<file path="config.mk">
export PLATFORM = asap7
export DESIGN_NAME = rf_multiport_clr
export DESIGN_NICKNAME = d
export VERILOG_FILES = /design/src/rtl/rf_pkg.sv /design/src/rtl/rf_clear_seq.sv /design/src/rtl/rf_multiport_clr.sv
export SDC_FILE = /design/constraint.sdc
export NUM_CORES = 1
export LEC_CHECK = 0
export BUFFER_PORTS_ARGS = -buffer_cell BUFx2_ASAP7_75t_R
export CORE_MARGIN = 1
export CORE_UTILIZATION = 35
export CORNER = BC
export CTS_BUF_LIST = BUFx8_ASAP7_75t_R
export CTS_CLUSTER_DIAMETER = 5
export DETAILED_ROUTE_END_ITERATION = 8
export GPL_TIMING_DRIVEN = 0
export PLACE_DENSITY_LB_ADDON = 0.15
export SKIP_LAST_GASP = 1
export SLEW_MARGIN = 25
export SYNTH_ARGS = -nofsm -noshare
export SYNTH_HDL_FRONTEND = slang
export SYNTH_HIERARCHICAL = 1
export SYNTH_MINIMUM_KEEP_SIZE = 0
export SYNTH_SLANG_ARGS = --single-unit
</file>
<file path="constraint.sdc">
# times in ps, capacitances in fF
create_clock -name clk -period 190 [get_ports clk]
set_input_delay 19 -clock clk [delete_from_list [all_inputs] [get_ports clk]]
set_output_delay 19 -clock clk [all_outputs]
set_load 2 [all_outputs]
</file>
<file path="src/rtl/rf_pkg.sv">
// Shared types and defaults for the multiport register file with clear sequencer.
// Optional build macro: RF_BYPASS_EN (write-through forwarding on the read ports).
package rf_pkg;

    typedef enum logic [1:0] {
        IDLE,
        SWEEP,
        DONE
    } clr_state_e;

    localparam int DATA_W_DEF = 16;
    localparam int ADDR_W_DEF = 3;
    localparam int NUM_RD_DEF = 3;

    function automatic int rf_depth(input int addr_w);
        return 1 << addr_w;
    endfunction

endpackage

</file>
<file path="src/rtl/rf_clear_seq.sv">
// Clear sequencer: on request sweeps one register per cycle to zero, then pulses done.
// Latency: DEPTH busy cycles plus one DONE cycle; writes arriving while busy are dropped and flagged.
module rf_clear_seq
    import rf_pkg::*;
#(
    parameter int ADDR_W = ADDR_W_DEF
) (
    input  logic              clk,
    input  logic              rst,
    input  logic              clr_req_i,
    input  logic              wr_req_i,
    output logic              clr_stb_o,
    output logic [ADDR_W-1:0] clr_idx_o,
    output logic              wr_gate_o,
    output logic              clr_busy_o,
    output logic              clr_done_o,
    output logic              wr_dropped_o
);

    localparam int                DEPTH = rf_depth(ADDR_W);
    localparam logic [ADDR_W-1:0] LAST  = ADDR_W'(DEPTH - 1);

    clr_state_e        state_q;
    logic [ADDR_W-1:0] idx_q;
    logic              busy_q;
    logic              done_q;
    logic              drop_q;

    always_ff @(posedge clk or negedge rst) begin
        if (!rst) begin
            state_q <= IDLE;
            idx_q   <= '0;
            busy_q  <= 1'b0;
            done_q  <= 1'b0;
            drop_q  <= 1'b0;
        end else begin
            drop_q <= busy_q && wr_req_i;
            done_q <= 1'b0;
            case (state_q)
                IDLE: begin
                    if (clr_req_i) begin
                        state_q <= SWEEP;
                        idx_q   <= '0;
                        busy_q  <= 1'b1;
                    end
                end
                SWEEP: begin
                    idx_q <= idx_q + 1'b1;
                    if (idx_q == LAST) begin
                        state_q <= DONE;
                        busy_q  <= 1'b0;
                        done_q  <= 1'b1;
                    end
                end
                DONE:    state_q <= IDLE;
                default: state_q <= IDLE;
            endcase
        end
    end

    // busy_q mirrors the SWEEP state, so it doubles as the clear strobe
    assign clr_stb_o    = busy_q;
    assign clr_idx_o    = idx_q;
    assign wr_gate_o    = ~busy_q;
    assign clr_busy_o   = busy_q;
    assign clr_done_o   = done_q;
    assign wr_dropped_o = drop_q;

endmodule

</file>
<file path="src/rtl/rf_multiport_clr.sv">
// Register file with NUM_RD combinational read ports, one write port and a hardware clear sweep.
// Optional build macro: RF_BYPASS_EN forwards an accepted write to matching read ports in the same cycle.
module rf_multiport_clr
    import rf_pkg::*;
#(
    parameter int DATA_W = DATA_W_DEF,
    parameter int ADDR_W = ADDR_W_DEF,
    parameter int NUM_RD = NUM_RD_DEF
) (
    input  logic                     clk,
    input  logic                     rst,
    input  logic [ADDR_W-1:0]        wr_addr,
    input  logic [DATA_W-1:0]        wr_data,
    input  logic                     wr_dis,
    input  logic [NUM_RD*ADDR_W-1:0] rd_sel,
    output logic [NUM_RD*DATA_W-1:0] rd_data,
    input  logic                     clr_req,
    output logic                     clr_busy,
    output logic                     clr_done,
    output logic                     wr_dropped
);

    localparam int DEPTH = rf_depth(ADDR_W);

    logic [DATA_W-1:0] regs_q [DEPTH];
    logic [DATA_W-1:0] regs_d [DEPTH];
    logic              clr_stb;
    logic [ADDR_W-1:0] clr_idx;
    logic              wr_gate;
    logic              wr_en;

    rf_clear_seq #(
        .ADDR_W (ADDR_W)
    ) u_clear_seq (
        .clk          (clk),
        .rst          (rst),
        .clr_req_i    (clr_req),
        .wr_req_i     (~wr_dis),
        .clr_stb_o    (clr_stb),
        .clr_idx_o    (clr_idx),
        .wr_gate_o    (wr_gate),
        .clr_busy_o   (clr_busy),
        .clr_done_o   (clr_done),
        .wr_dropped_o (wr_dropped)
    );

    assign wr_en = ~wr_dis & wr_gate;

    // The clear strobe and an accepted write are mutually exclusive by construction
    always_comb begin
        regs_d = regs_q;
        if (clr_stb) begin
            regs_d[clr_idx] = '0;
        end else if (wr_en) begin
            regs_d[wr_addr] = wr_data;
        end
    end

    always_ff @(posedge clk or negedge rst) begin
        if (!rst) begin
            regs_q <= '{default: '0};
        end else begin
            regs_q <= regs_d;
        end
    end

    for (genvar k = 0; k < NUM_RD; k++) begin : g_rd
        logic [ADDR_W-1:0] sel;
        assign sel = rd_sel[k*ADDR_W +: ADDR_W];
`ifdef RF_BYPASS_EN
        assign rd_data[k*DATA_W +: DATA_W] = (wr_en && (sel == wr_addr)) ? wr_data : regs_q[sel];
`else
        assign rd_data[k*DATA_W +: DATA_W] = regs_q[sel];
`endif
    end

endmodule
</file>
== Yosys cells after proc, flatten, opt, wreduce, memory -nomap -nowiden ==
Cells that the tools add are included.
W data, S select, Z words.

* Bits in registers: 136
* Word-level logic and storage cells: 70

* Add/subtract/negate cells: 1
* Magnitude comparators: 7
* Equality and inequality tests: 4
* Mux-type cells: 26
* Bitwise gates (word level): 10
* Reductions and logical operators: 9

{| class="wikitable"
|+ Operator list
! kind !! number
|-
| $mux W128 || 2
|-
| $bmux W16 S3 || 3
|-
| $and A128 B128 Y128 || 1
|-
| $bwmux W128 || 1
|-
| $mux W16 || 8
|-
| $not A128 Y128 || 1
|-
| $demux W16 S3 || 2
|-
| $ge A4 B4 Y1 const B || 5
|-
| $not A3 Y4 || 5
|-
| $lt A4 B1 Y1 const B || 2
|-
| $pmux W3 S2 || 1
|-
| $mux W1 || 4
|-
| $mux W2 || 2
|-
| $pmux W2 S2 || 1
|-
| $reduce_and A2 Y1 || 2
|-
| $reduce_bool A2 Y1 || 2
|-
| $add A3 B1 Y3 const B || 1
|-
| $eq A3 B3 Y1 const B || 1
|-
| $logic_and A1 B1 Y1 || 3
|-
| $mux W3 || 1
|-
| $reduce_and A3 Y1 || 1
|-
| $eq A2 B1 Y1 const B || 1
|-
| $logic_not A2 Y1 || 1
|-
| $ne A2 B1 Y1 const B || 1
|-
| other kinds (4) || 5
|}

== Depth between registers and ports, before layout ==
Gate-level depths: netlist of run 1.

* Depth after elaboration: 8
* Depth in mapped cells: 8
* Depth with buffers taken out: 5

== By module ==
Netlist of run 1, hierarchy kept.

{| class="wikitable"
|+ By module, submodules not included
! module !! times used !! cells an instance !! area each (sq um) !! seq. area each (sq um)
|-
| rf_multiport_clr || 1 || 1056 || 135.623 || 48.522
|-
| rf_clear_seq || 1 || 36 || 5.220 || 3.033
|}

== Worst setup path before layout of run 1 ==
No wires, ideal clock.

* Path type: flip-flop to flip-flop
* Start point: register u_clear_seq.busy_q (netlist: u_clear_seq/clr_busy_o)
* End point: register regs_q[75] in the netlist's numbering
* Setup time: 14.7 ps
* Data arrival time: 204.0 ps
* Data required time: 175.3 ps
* Setup slack: -28.7 ps
* Stages on the path, launching flop included: 9
* Period minus slack after synthesis: 218.7 ps
* Path through: DFFASRHQNx1 -> INVx1 -> BUFx2 -> OR2x6 -> OR4x2 -> BUFx3 -> BUFx3 -> OAI21x1 -> OA21x2

* Longest elaborated chain between the ends: 3
* Elaborated cells between the ends (all ways): 4
* Those cells by class: 1 x mux; 2 x bitwise; 1 x reduce/logical

{| class="wikitable"
|+ Ends and longest elaborated chain
! element !! line !! text
|-
| start: declaration || rf_clear_seq.sv:25 || <nowiki>logic busy_q;</nowiki>
|-
| start signal: assignment || rf_clear_seq.sv:33 || <nowiki>busy_q <= 1'b0;</nowiki>
|-
| start signal: assignment || rf_clear_seq.sv:44 || <nowiki>busy_q <= 1'b1;</nowiki>
|-
| start signal: assignment || rf_clear_seq.sv:51 || <nowiki>busy_q <= 1'b0;</nowiki>
|-
| $not A1 Y1 || rf_clear_seq.sv:64 || <nowiki>assign wr_gate_o = ~busy_q;</nowiki>
|-
| $and A1 B1 Y1 || rf_multiport_clr.sv:47 || <nowiki>assign wr_en = ~wr_dis & wr_gate;</nowiki>
|-
| $reduce_bool A2 Y1 (no line) || -- ||
|-
| end signal: assignment || rf_multiport_clr.sv:63 || <nowiki>regs_q <= regs_d;</nowiki>
|-
| end: declaration || rf_multiport_clr.sv:25 || <nowiki>logic [DATA_W-1:0] regs_q [DEPTH];</nowiki>
|}

Parallel ways exist; a longest one is shown, timed or not.
A chain may end at the register's enable or synchronous reset.

== Worst setup path in the final report of run 1 ==
* Start point: register regs_q[76] in the netlist's numbering
* End point: output port rd_data[28]

* Longest elaborated chain between the ends: 3

{| class="wikitable"
|+ Ends and longest elaborated chain
! element !! line !! text
|-
| $bmux W16 S3 || rf_multiport_clr.sv:73 || <nowiki>assign rd_data[k*DATA_W +: DATA_W] = regs_q[sel];</nowiki>
|-
| $mux W16 (implied by the code) (2 in a row) || rf_multiport_clr.sv:73 ||
|-
| end: declaration || rf_multiport_clr.sv:16 || <nowiki>output logic [NUM_RD*DATA_W-1:0] rd_data,</nowiki>
|}

Every way passes these cells. The select of a mux whose other input is x is not followed.

==> results of run 1 <==
-- what timing repair did --
action	4_1_cts	5_1_grt
setup buffers	65	22
hold buffers	23	0
endpoints found under the setup margin	170	141
pin swaps	186	62
endpoints found under the hold margin	179	0
gates cloned	2	8
gates resized for setup	66	33
-- power groups by stage --
stage	Clock [W]	Sequential [W]	Combinational, W
after global placement	0	0.00218	0.00233
after floorplan	0	0.00206	0.00196
after detailed placement	0	0.00217	0.00237
after CTS	0.000982	0.00211	0.00280
final	0.000971	0.00212	0.00292
after global routing	0.00102	0.00214	0.00303
-- through the flow --
stage | instance area [um2] | TNS (ps) | instances
after global placement | 158.2 | -3371 | 1453
after detailed placement | 158.9 | -2231 | 1455
after floorplan | 148.2 | -839.6 | 1226
after CTS | 172.2 | -846.0 | 1575
after global routing | 176.0 | -1189 | 1600
final | 176.0 | -782.2 | 1600
-- path summary, 6_finish.rpt --
check,endpoint,slack (ps)
max in group asynchronous,u_clear_seq/wr_dropped_o,104
worst min register to register,regs_q[114],49
min in group clk,regs_q[46],7
worst min-delay path,regs_q[88],6
worst max register to register,regs_q[37],-3
worst max-delay path,rd_data[28],-20
-- layout by cell type (no fill, tap or decap), types with 2 or more instances in the layout --
cell type	instances
NAND2x1	195
OA211x2	192
BUFx3	136
DFFASRHQNx1	136
TIEHIx1	136
INVx1	113
BUFx2	113
OA21x2	99
OAI21x1	97
OR4x1	50
AND3x1	33
BUFx8	21
BUFx6f	20
AO21x2	20
BUFx12f	15
AO21x1	14
AND2x2	8
INVx2	8
NOR2x1	7
OR4x2	5
AND4x2	4
INVx5	4
BUFx4	4
AND3x2	3
OR3x1	3
OR5x2	2
BUFx4f	2
INVx3	2
BUFx16f	2
-- flip-flops by register name, summed over array words and instances (netlist names) --
signal                    count
u_clear_seq/wr_dropped_o      1
regs_q                      128
u_clear_seq/clr_idx_o         3
u_clear_seq/clr_done_o        1
u_clear_seq/state_q           2
u_clear_seq/clr_busy_o        1
-- final cells by class --
cell class,instances,area [um2],share of cell area [%]
inverter,118,5.234,2.974
clock inverter,10,0.8165,0.4639
multi-input combinational,739,76.20,43.29
timing repair buffer,201,18.33,10.41
tie,136,5.949,3.380
tap,148,4.316,2.452
clock buffer,21,3.674,2.087
buffer,91,9.944,5.649
sequential,136,51.55,29.29
-- worst min-delay path: stages --
cell	delay [ps]
BUFx2	10
BUFx2	11
BUFx4	28
-- logic make-up after synthesis --
logic type,count (synthesis),synth area share (%)
and+or+nand+nor,314,20.36
other,2,0.06211
buffers and inverters,215,9.275
DFF,136,36.60
AOI/OAI and AO/OA,425,33.70
-- metal layers --
metal,part of all wire (%),routed length [um]
M7,0.044,2
M3,51,2323
M6,0.066,3
M4,7.6,348
M5,3.2,145
M2,38,1747
==> results.toml, run 1 <==
[status]
status = "finished with violations"
violations = "negative setup slack"

[global_route]
grt_pass1_wl_mm = 6.495
grt_use_total_pct = 11.09
gr-max-usage-layer = "M2"
grt_use_m2_pct = 25.63
use_m3_pct = 23.37
grt_max_degree = 54
first_global_vias = 10680
overflow = 0
m4_usage_pct = 1.970

[power]
power.density_nw_per_um2 = 34150
seqPwrFrac_pct = 35.3
power.share.clock_pct = 16.2
peakVddDrop_uv = 8989
total_power_w = 0.006011
p_sw_share_pct = 38.82
comb_power_share_pct = 48.6
power.switching_w = 0.002333
p_int_w = 0.003677
leakage_nw = 118.9

[logic_synthesis]
synth.top_cell.area_share_pct = 36.60
synth_top_cells_by_count = "NAND2x1, OA211x2, DFFASRHQNx1"
synthCells = 1092
yosysTopAreaCell = "DFFASRHQNx1"
yosys-top-cells-area = "DFFASRHQNx1, OA211x2, NAND2x1"
syn_area_per_cell_um2 = 0.1290
async_reset_ff_share_pct = 100.0
ys_seq_elements = 136
yosys.cell_types.count = 28
synth.most_common_cell = "NAND2x1"
synth_flop_cell = "DFFASRHQNx1"
ys_seq_area_share_pct = 36.60
ys_warn_count = 33
netlist_area_um2 = 140.8

[clock_network]
clock_path_buffers = 2
htreeDepth = 4
cts-root-buf = "BUFx8"
cts_tree = "built"
clk_latency_ps = 50
cts_sinks = 136
clk_pin_slew_ps = 12
cts_buffers = 17

[detailed_routing]
vias = 12580
drt_iter0_drc = 285
via_per_inst = 7.862
drc = 0
wire_per_inst_um = 2.856
ant_nets = 0
firstDrtPassIters = 4
totalWireLength_mm = 4.570

[critical_path]
crit_required_ps = 171
reg2regPathDepth = 7
worst-path-stages = 4
cp_slowest_stage_delay_ps = 57
crit_type = "reg2out"
startpoint_type = "flop"
slowest_stage = "DFFASRHQNx1"
cp_top_family = "flip-flops"
critPathLaunch = "regs_q[76]"
crit_chain = "NAND2x1, OA211x2, OR4x1, BUFx3"
endpoint_kind = "primary output"
critPathBufInv = 1
crit_arrival_ps = 191
r2r_start = "u_clear_seq/clr_busy_o"
cp_max_fo = 4

[sta]
rsz0062_at_grt = "true"
setup_viol = 90
fin_crit_sh_pct = 110.7
setup_ws_ps = -20.40
worst_pin_slew_ps = 120.7
finalHoldViolCount = 0
fin_worst_skew_ps = 3.819
relSlewSlack_pct = 62.29
fmax_ghz = 4.753
period_minus_slack_ps = 210.4
final_max_slew_viol_count = 0
hold_ws_ps = 5.860

[placement]
hpwl_mm = 3.587
port_buffers = 79
place_ws_ps = -31.15
gp_congestion = 0.6854

[finish]
insertedDiodeCount = 0
fin_nets = 1472
drive_gt1_share_pct = 45.66
fillers = 2117
post-route-util_pct = 43.97
area_growth_pct = 24.97

[die]
dieArea_um2 = 486.6
core_area_um2 = 400.3
row_count = 74
ios = 83
initial_utilization_pct = 35.19
die_x_um = 22.06
fp.dieH_um = 22.06

[worst_hold_path]
worstHoldPathType = "in2async"

[job]
maxCapViolations = 0
Note: power is estimated with default switching activity, not from simulation.
==> run 2: changes to the inputs <==
clock period = 180 ps   (was 190 ps; I/O delays follow)
==> run 2 against run 1 <==
Effect of this change:
- the run still ends with negative setup slack unresolved
- clock power decreased by 0.8%
- cell count unchanged
- sequential power increased by 6%
- largest power group unchanged
- highest routed layer is now M6
==> results.toml, run 2 (synthesis gave the netlist of run 1 again) <==
[job]
maxCapViolations = 0

[clock_network]
cts-root-buf = "BUFx8"
cts_sinks = 136
clock_path_buffers = 2
cts_buffers = 17
clk_latency_ps = 50
htreeDepth = 4
clk_pin_slew_ps = 13
cts_tree = "built"

[global_route]
first_global_vias = 10520
overflow = 0
grt_use_total_pct = 11.26
grt_pass1_wl_mm = 6.501
grt_max_degree = 42

[power]
p_sw_share_pct = 39.37
power.share.clock_pct = 15.4
power.switching_w = 0.002461
comb_power_share_pct = 48.8
total_power_w = 0.006252
p_int_w = 0.003790
seqPwrFrac_pct = 35.8
leakage_nw = 122.2
peakVddDrop_uv = 7672
power.density_nw_per_um2 = 35250

[sta]
worst_pin_slew_ps = 86.71
finalHoldViolCount = 0
setup_viol = 170
fin_worst_skew_ps = 3.454
fin_crit_sh_pct = 117.5
relSlewSlack_pct = 72.90
finalSetupTns_ps = -2398
final_max_slew_viol_count = 0
setup_ws_ps = -31.48
rsz0062_at_grt = "true"
period_minus_slack_ps = 211.5
fmax_ghz = 4.729

[detailed_routing]
drt_iter0_drc = 358
totalWireLength_mm = 4.575
wl_m3_mm = 2.385
via_per_inst = 7.754
vias = 12410
dr_wl_m4_um = 341
wl_m2_mm = 1.722
firstDrtPassIters = 5
wire_per_inst_um = 2.859
drc = 0
ant_nets = 0

[placement]
hpwl_mm = 3.606
port_buffers = 79
gp_congestion = 0.6599

[critical_path]
cp_top_family = "flip-flops"
crit_type = "reg2out"
crit_required_ps = 162
crit_arrival_ps = 193
cp_slowest_stage_delay_ps = 57
endpoint_kind = "primary output"
startpoint_type = "flop"
critPathBufInv = 1
crit_chain = "NAND2x1, OA211x2, OR4x1, BUFx3"
slowest_stage = "DFFASRHQNx1"
cp_max_fo = 4

[die]
ios = 83
row_count = 74
die_x_um = 22.06
core_area_um2 = 400.3
initial_utilization_pct = 35.19
dieArea_um2 = 486.6
fp.dieH_um = 22.06

[finish]
final_cell_mix = "NAND2x1, OA211x2, DFFASRHQNx1, TIEHIx1, BUFx3"
final_common_cell = "NAND2x1"
area_growth_pct = 25.92
fin_nets = 1471
largest_register = "regs_q"
drive_gt1_share_pct = 45.45
insertedDiodeCount = 0
largest_register_ffs = 128
fillers = 2160

[worst_hold_path]
worstHoldPathType = "in2reg"

[status]
status = "finished with violations"
violations = "negative setup slack"
run 2: worst min-delay path, cell delays in order:
cell	delay, ps
BUFx2	10
BUFx2	19
OA21x2	19
run 2: area by class of cell:
| cell class | instances | area (um2) | area share, % |
|---|---|---|---|
| Buffer | 96 | 10.53 | 5.936 |
| Clock buffer | 18 | 3.149 | 1.776 |
| Clock inverter | 14 | 1.006 | 0.5672 |
| Inverter | 118 | 5.234 | 2.951 |
| Multi-Input combinational cell | 739 | 76.40 | 43.08 |
| Sequential cell | 136 | 51.55 | 29.07 |
| Tap cell | 148 | 4.316 | 2.433 |
| Tie cell | 136 | 5.949 | 3.354 |
| Timing Repair Buffer | 195 | 19.22 | 10.84 |
run 2: per-stage QoR:
stage	utilization [%]	instances	setup slack [ps]	hold slack, ps	instance area [um2]
2_1_floorplan	-	1226	-20.84	1.097	148.2
3_3_place_gp	39.53	1453	-37.22	37.47	158.2
3_5_place_dp	39.78	1456	-40.21	26.49	159.2
4_1_cts	43.67	1576	-33.11	1.701	174.8
5_1_grt	44.31	1600	-38.20	1.736	177.4
6_report	44.31	1600	-31.48	4.855	177.4
run 2: final timing paths:
path,from,end,slack [ps],cells after the start
hold / removal,wr_data[14],regs_q[14],5,3
hold reg to reg,regs_q[125],regs_q[125],49,2
setup reg to reg,u_clear_seq/clr_busy_o,regs_q[24],-17,7
max in group asynchronous,rst,regs_q[64],103,5
setup / recovery,regs_q[77],rd_data[45],-31,4
min in group asynchronous,rst,regs_q[21],5,4
run 2: what timing repair did:
action / CTS / global route
pin swaps: 122 / 65
hold buffers: 23 / 0
endpoints found under the hold margin: 164 / 0
setup buffers: 59 / 23
resized for setup: 112 / 10
endpoints found under the setup margin: 176 / 168
gates cloned: 7 / 1
run 2: layer usage:
metal / track usage, % / vias to the layer above / share of wire (%)
M1: - / 4417 / -
M2: 25.78 / 7122 / 38
M3: 24.27 / 735 / 52
M4: 1.857 / 128 / 7.5
M5: 2.646 / 4 / 2.6
M6: 0 / 0 / 0.11
M7: 0 / - / 0
run 2: power by group through the flow:
stage / Sequential [W] / Clock [W] / Combinational [W]
floorplan: 0.00218 / 0 / 0.00207
global placement: 0.00231 / 0 / 0.00245
detailed placement: 0.00230 / 0 / 0.00250
CTS: 0.00223 / 0.000974 / 0.00293
global route: 0.00227 / 0.00101 / 0.00317
finish: 0.00224 / 0.000963 / 0.00305
==> run 3: changes to the inputs <==
TNS_END_PERCENT = 20   (was default)
==> run 3 against run 2 <==
Effect of this change:
- the flow still finishes with violations (negative setup slack)
- critical path depth unchanged
- via count decreased by 1.8%
- count of clock-buffer cells in the layout unchanged
- worst hold slack got worse by 0.59 ps
- sequential cell count unchanged
- final area decreased by 3.5%
- die area unchanged
- cell count decreased by 2.3%
- total power decreased by 2.8%
- largest cell class unchanged
- largest power group unchanged
- highest routed layer unchanged
==> results.toml, run 3 (synthesis gave the netlist of run 1 again) <==
[clock_network]
cts_sinks = 136
cts_buffers = 17
cts-root-buf = "BUFx8"
clk_latency_ps = 50
cts_tree = "built"
clk_pin_slew_ps = 14
clock_path_buffers = 2
htreeDepth = 4

[critical_path]
startpoint_type = "flop"
r2r-end = "regs_q[37]"
cp_max_fo = 4
reg2regPathDepth = 7
crit_arrival_ps = 194
crit_type = "reg2out"
endpoint_kind = "primary output"
r2r_slack_ps = -22
r2r_start = "u_clear_seq/clr_idx_o[1]"
crit_required_ps = 162

[job]
maxCapViolations = 0

[finish]
drive_gt1_share_pct = 43.93
largest_register_ffs = 128
final_common_cell = "NAND2x1"
area_growth_pct = 21.53
largest_register = "regs_q"
final_cells = 1564
fin_nets = 1436
fillers = 2208
insertedDiodeCount = 0
post-route-util_pct = 42.76
final_cell_mix = "NAND2x1, OA211x2, BUFx2"

[detailed_routing]
firstDrtPassIters = 4
vias = 12180
wire_per_inst_um = 2.907
drc = 0
totalWireLength_mm = 4.546
via_per_inst = 7.787
drt_iter0_drc = 268
ant_nets = 0

[sta]
final_max_slew_viol_count = 0
finalSetupTns_ps = -2143
fin_worst_skew_ps = 3.105
setup_viol = 146
finalHoldViolCount = 0
period_minus_slack_ps = 212.0
worst_pin_slew_ps = 127.4
fin_crit_sh_pct = 117.8
rsz0062_at_grt = "true"
setup_ws_ps = -32.04
relSlewSlack_pct = 60.17
fmax_ghz = 4.716

[status]
status = "finished with violations"
violations = "negative setup slack"

[global_route]
grt_max_degree = 53
grt_use_total_pct = 11.25
first_global_vias = 10660
overflow = 0
grt_pass1_wl_mm = 6.532

[placement]
port_buffers = 79
place_inst = 1455
place_ws_ps = -39.08
hpwl_mm = 3.585
gp_congestion = 0.6785

[die]
ios = 83
initial_utilization_pct = 35.19
core_area_um2 = 400.3
die_x_um = 22.06
row_count = 74
dieArea_um2 = 486.6
fp.dieH_um = 22.06

[worst_hold_path]
worstHoldPathType = "in2reg"
holdPathEnd = "regs_q[74]"
hold_path.startpoint = "wr_data[10]"
whs_path_depth = 3

[power]
power.density_nw_per_um2 = 35490
leakage_nw = 110.7
peakVddDrop_uv = 7158
==> run 3: where the power goes <==
| group | internal (W) | switching [W] | total, W |
|---|---|---|---|
| Clock | 0.000477 | 0.000458 | 0.000935 |
| Combinational | 0.00159 | 0.00129 | 0.00288 |
| Sequential | 0.00160 | 0.000662 | 0.00226 |
==> run 3: worst max-delay path, stage by stage (launching register included) <==
cell         delay [ps]
DFFASRHQNx1          58
NAND2x1               8
OA211x2              28
OR4x1                31
BUFx3                17
==> run 3: cell type report <==
class | instances | area, um2 | area share (%)
tie cells | 136 | 5.949 | 3.475
plain buffers | 94 | 9.535 | 5.571
inverters | 118 | 5.220 | 3.049
well taps | 148 | 4.316 | 2.521
multi-input cells | 739 | 76.41 | 44.64
repair buffers | 162 | 14.22 | 8.305
flip-flops and latches | 136 | 51.55 | 30.12
clock inverters | 13 | 0.8165 | 0.4770
clock buffers | 18 | 3.149 | 1.840
==> run 3: metrics by stage <==
stage	total power (W)	hold slack (ps)	instance area, um2
final	0.006075	4.268	171.2
after detailed placement	0.004796	30.99	158.8
after floorplan	0.004249	1.097	148.0
after global routing	0.006272	2.215	171.2
after global placement	0.004759	37.60	158.1
after CTS	0.005877	2.419	168.3
==> run 3: worst max-delay path by stage <==
stage	start	end	slack, ps	depth (start not counted)
2_1_floorplan	u_clear_seq/clr_busy_o	regs_q[113]	-21	8
3_3_place_gp	u_clear_seq/clr_busy_o	regs_q[54]	-37	7
3_5_place_dp	u_clear_seq/clr_idx_o[0]	regs_q[24]	-39	7
4_1_cts	regs_q[14]	rd_data[30]	-33	4
5_1_grt	regs_q[12]	rd_data[44]	-36	4
6_report	regs_q[14]	rd_data[30]	-32	4
==> run 3: repair_timing <==
| item | 4_1_cts | 5_1_grt |
|---|---|---|
| setup buffers | 27 | 29 |
| hold buffers | 23 | 0 |
| endpoints found under the hold margin | 167 | 0 |
| pin swaps | 14 | 81 |
| resized for setup | 37 | 25 |
| gates cloned | 2 | 0 |
| setup endpoints to repair | 176 | 157 |
==> run 3: metal layers <==
metal	routed length [um]	share of wire, %	up-vias	GRT usage (%)
M1	-	-	4346	-
M2	1726	38	7015	25.43
M3	2270	50	698	23.16
M4	391	8.6	118	2.962
M5	154	3.4	2	3.320
M6	4	0.088	0	0
M7	0	0	-	0
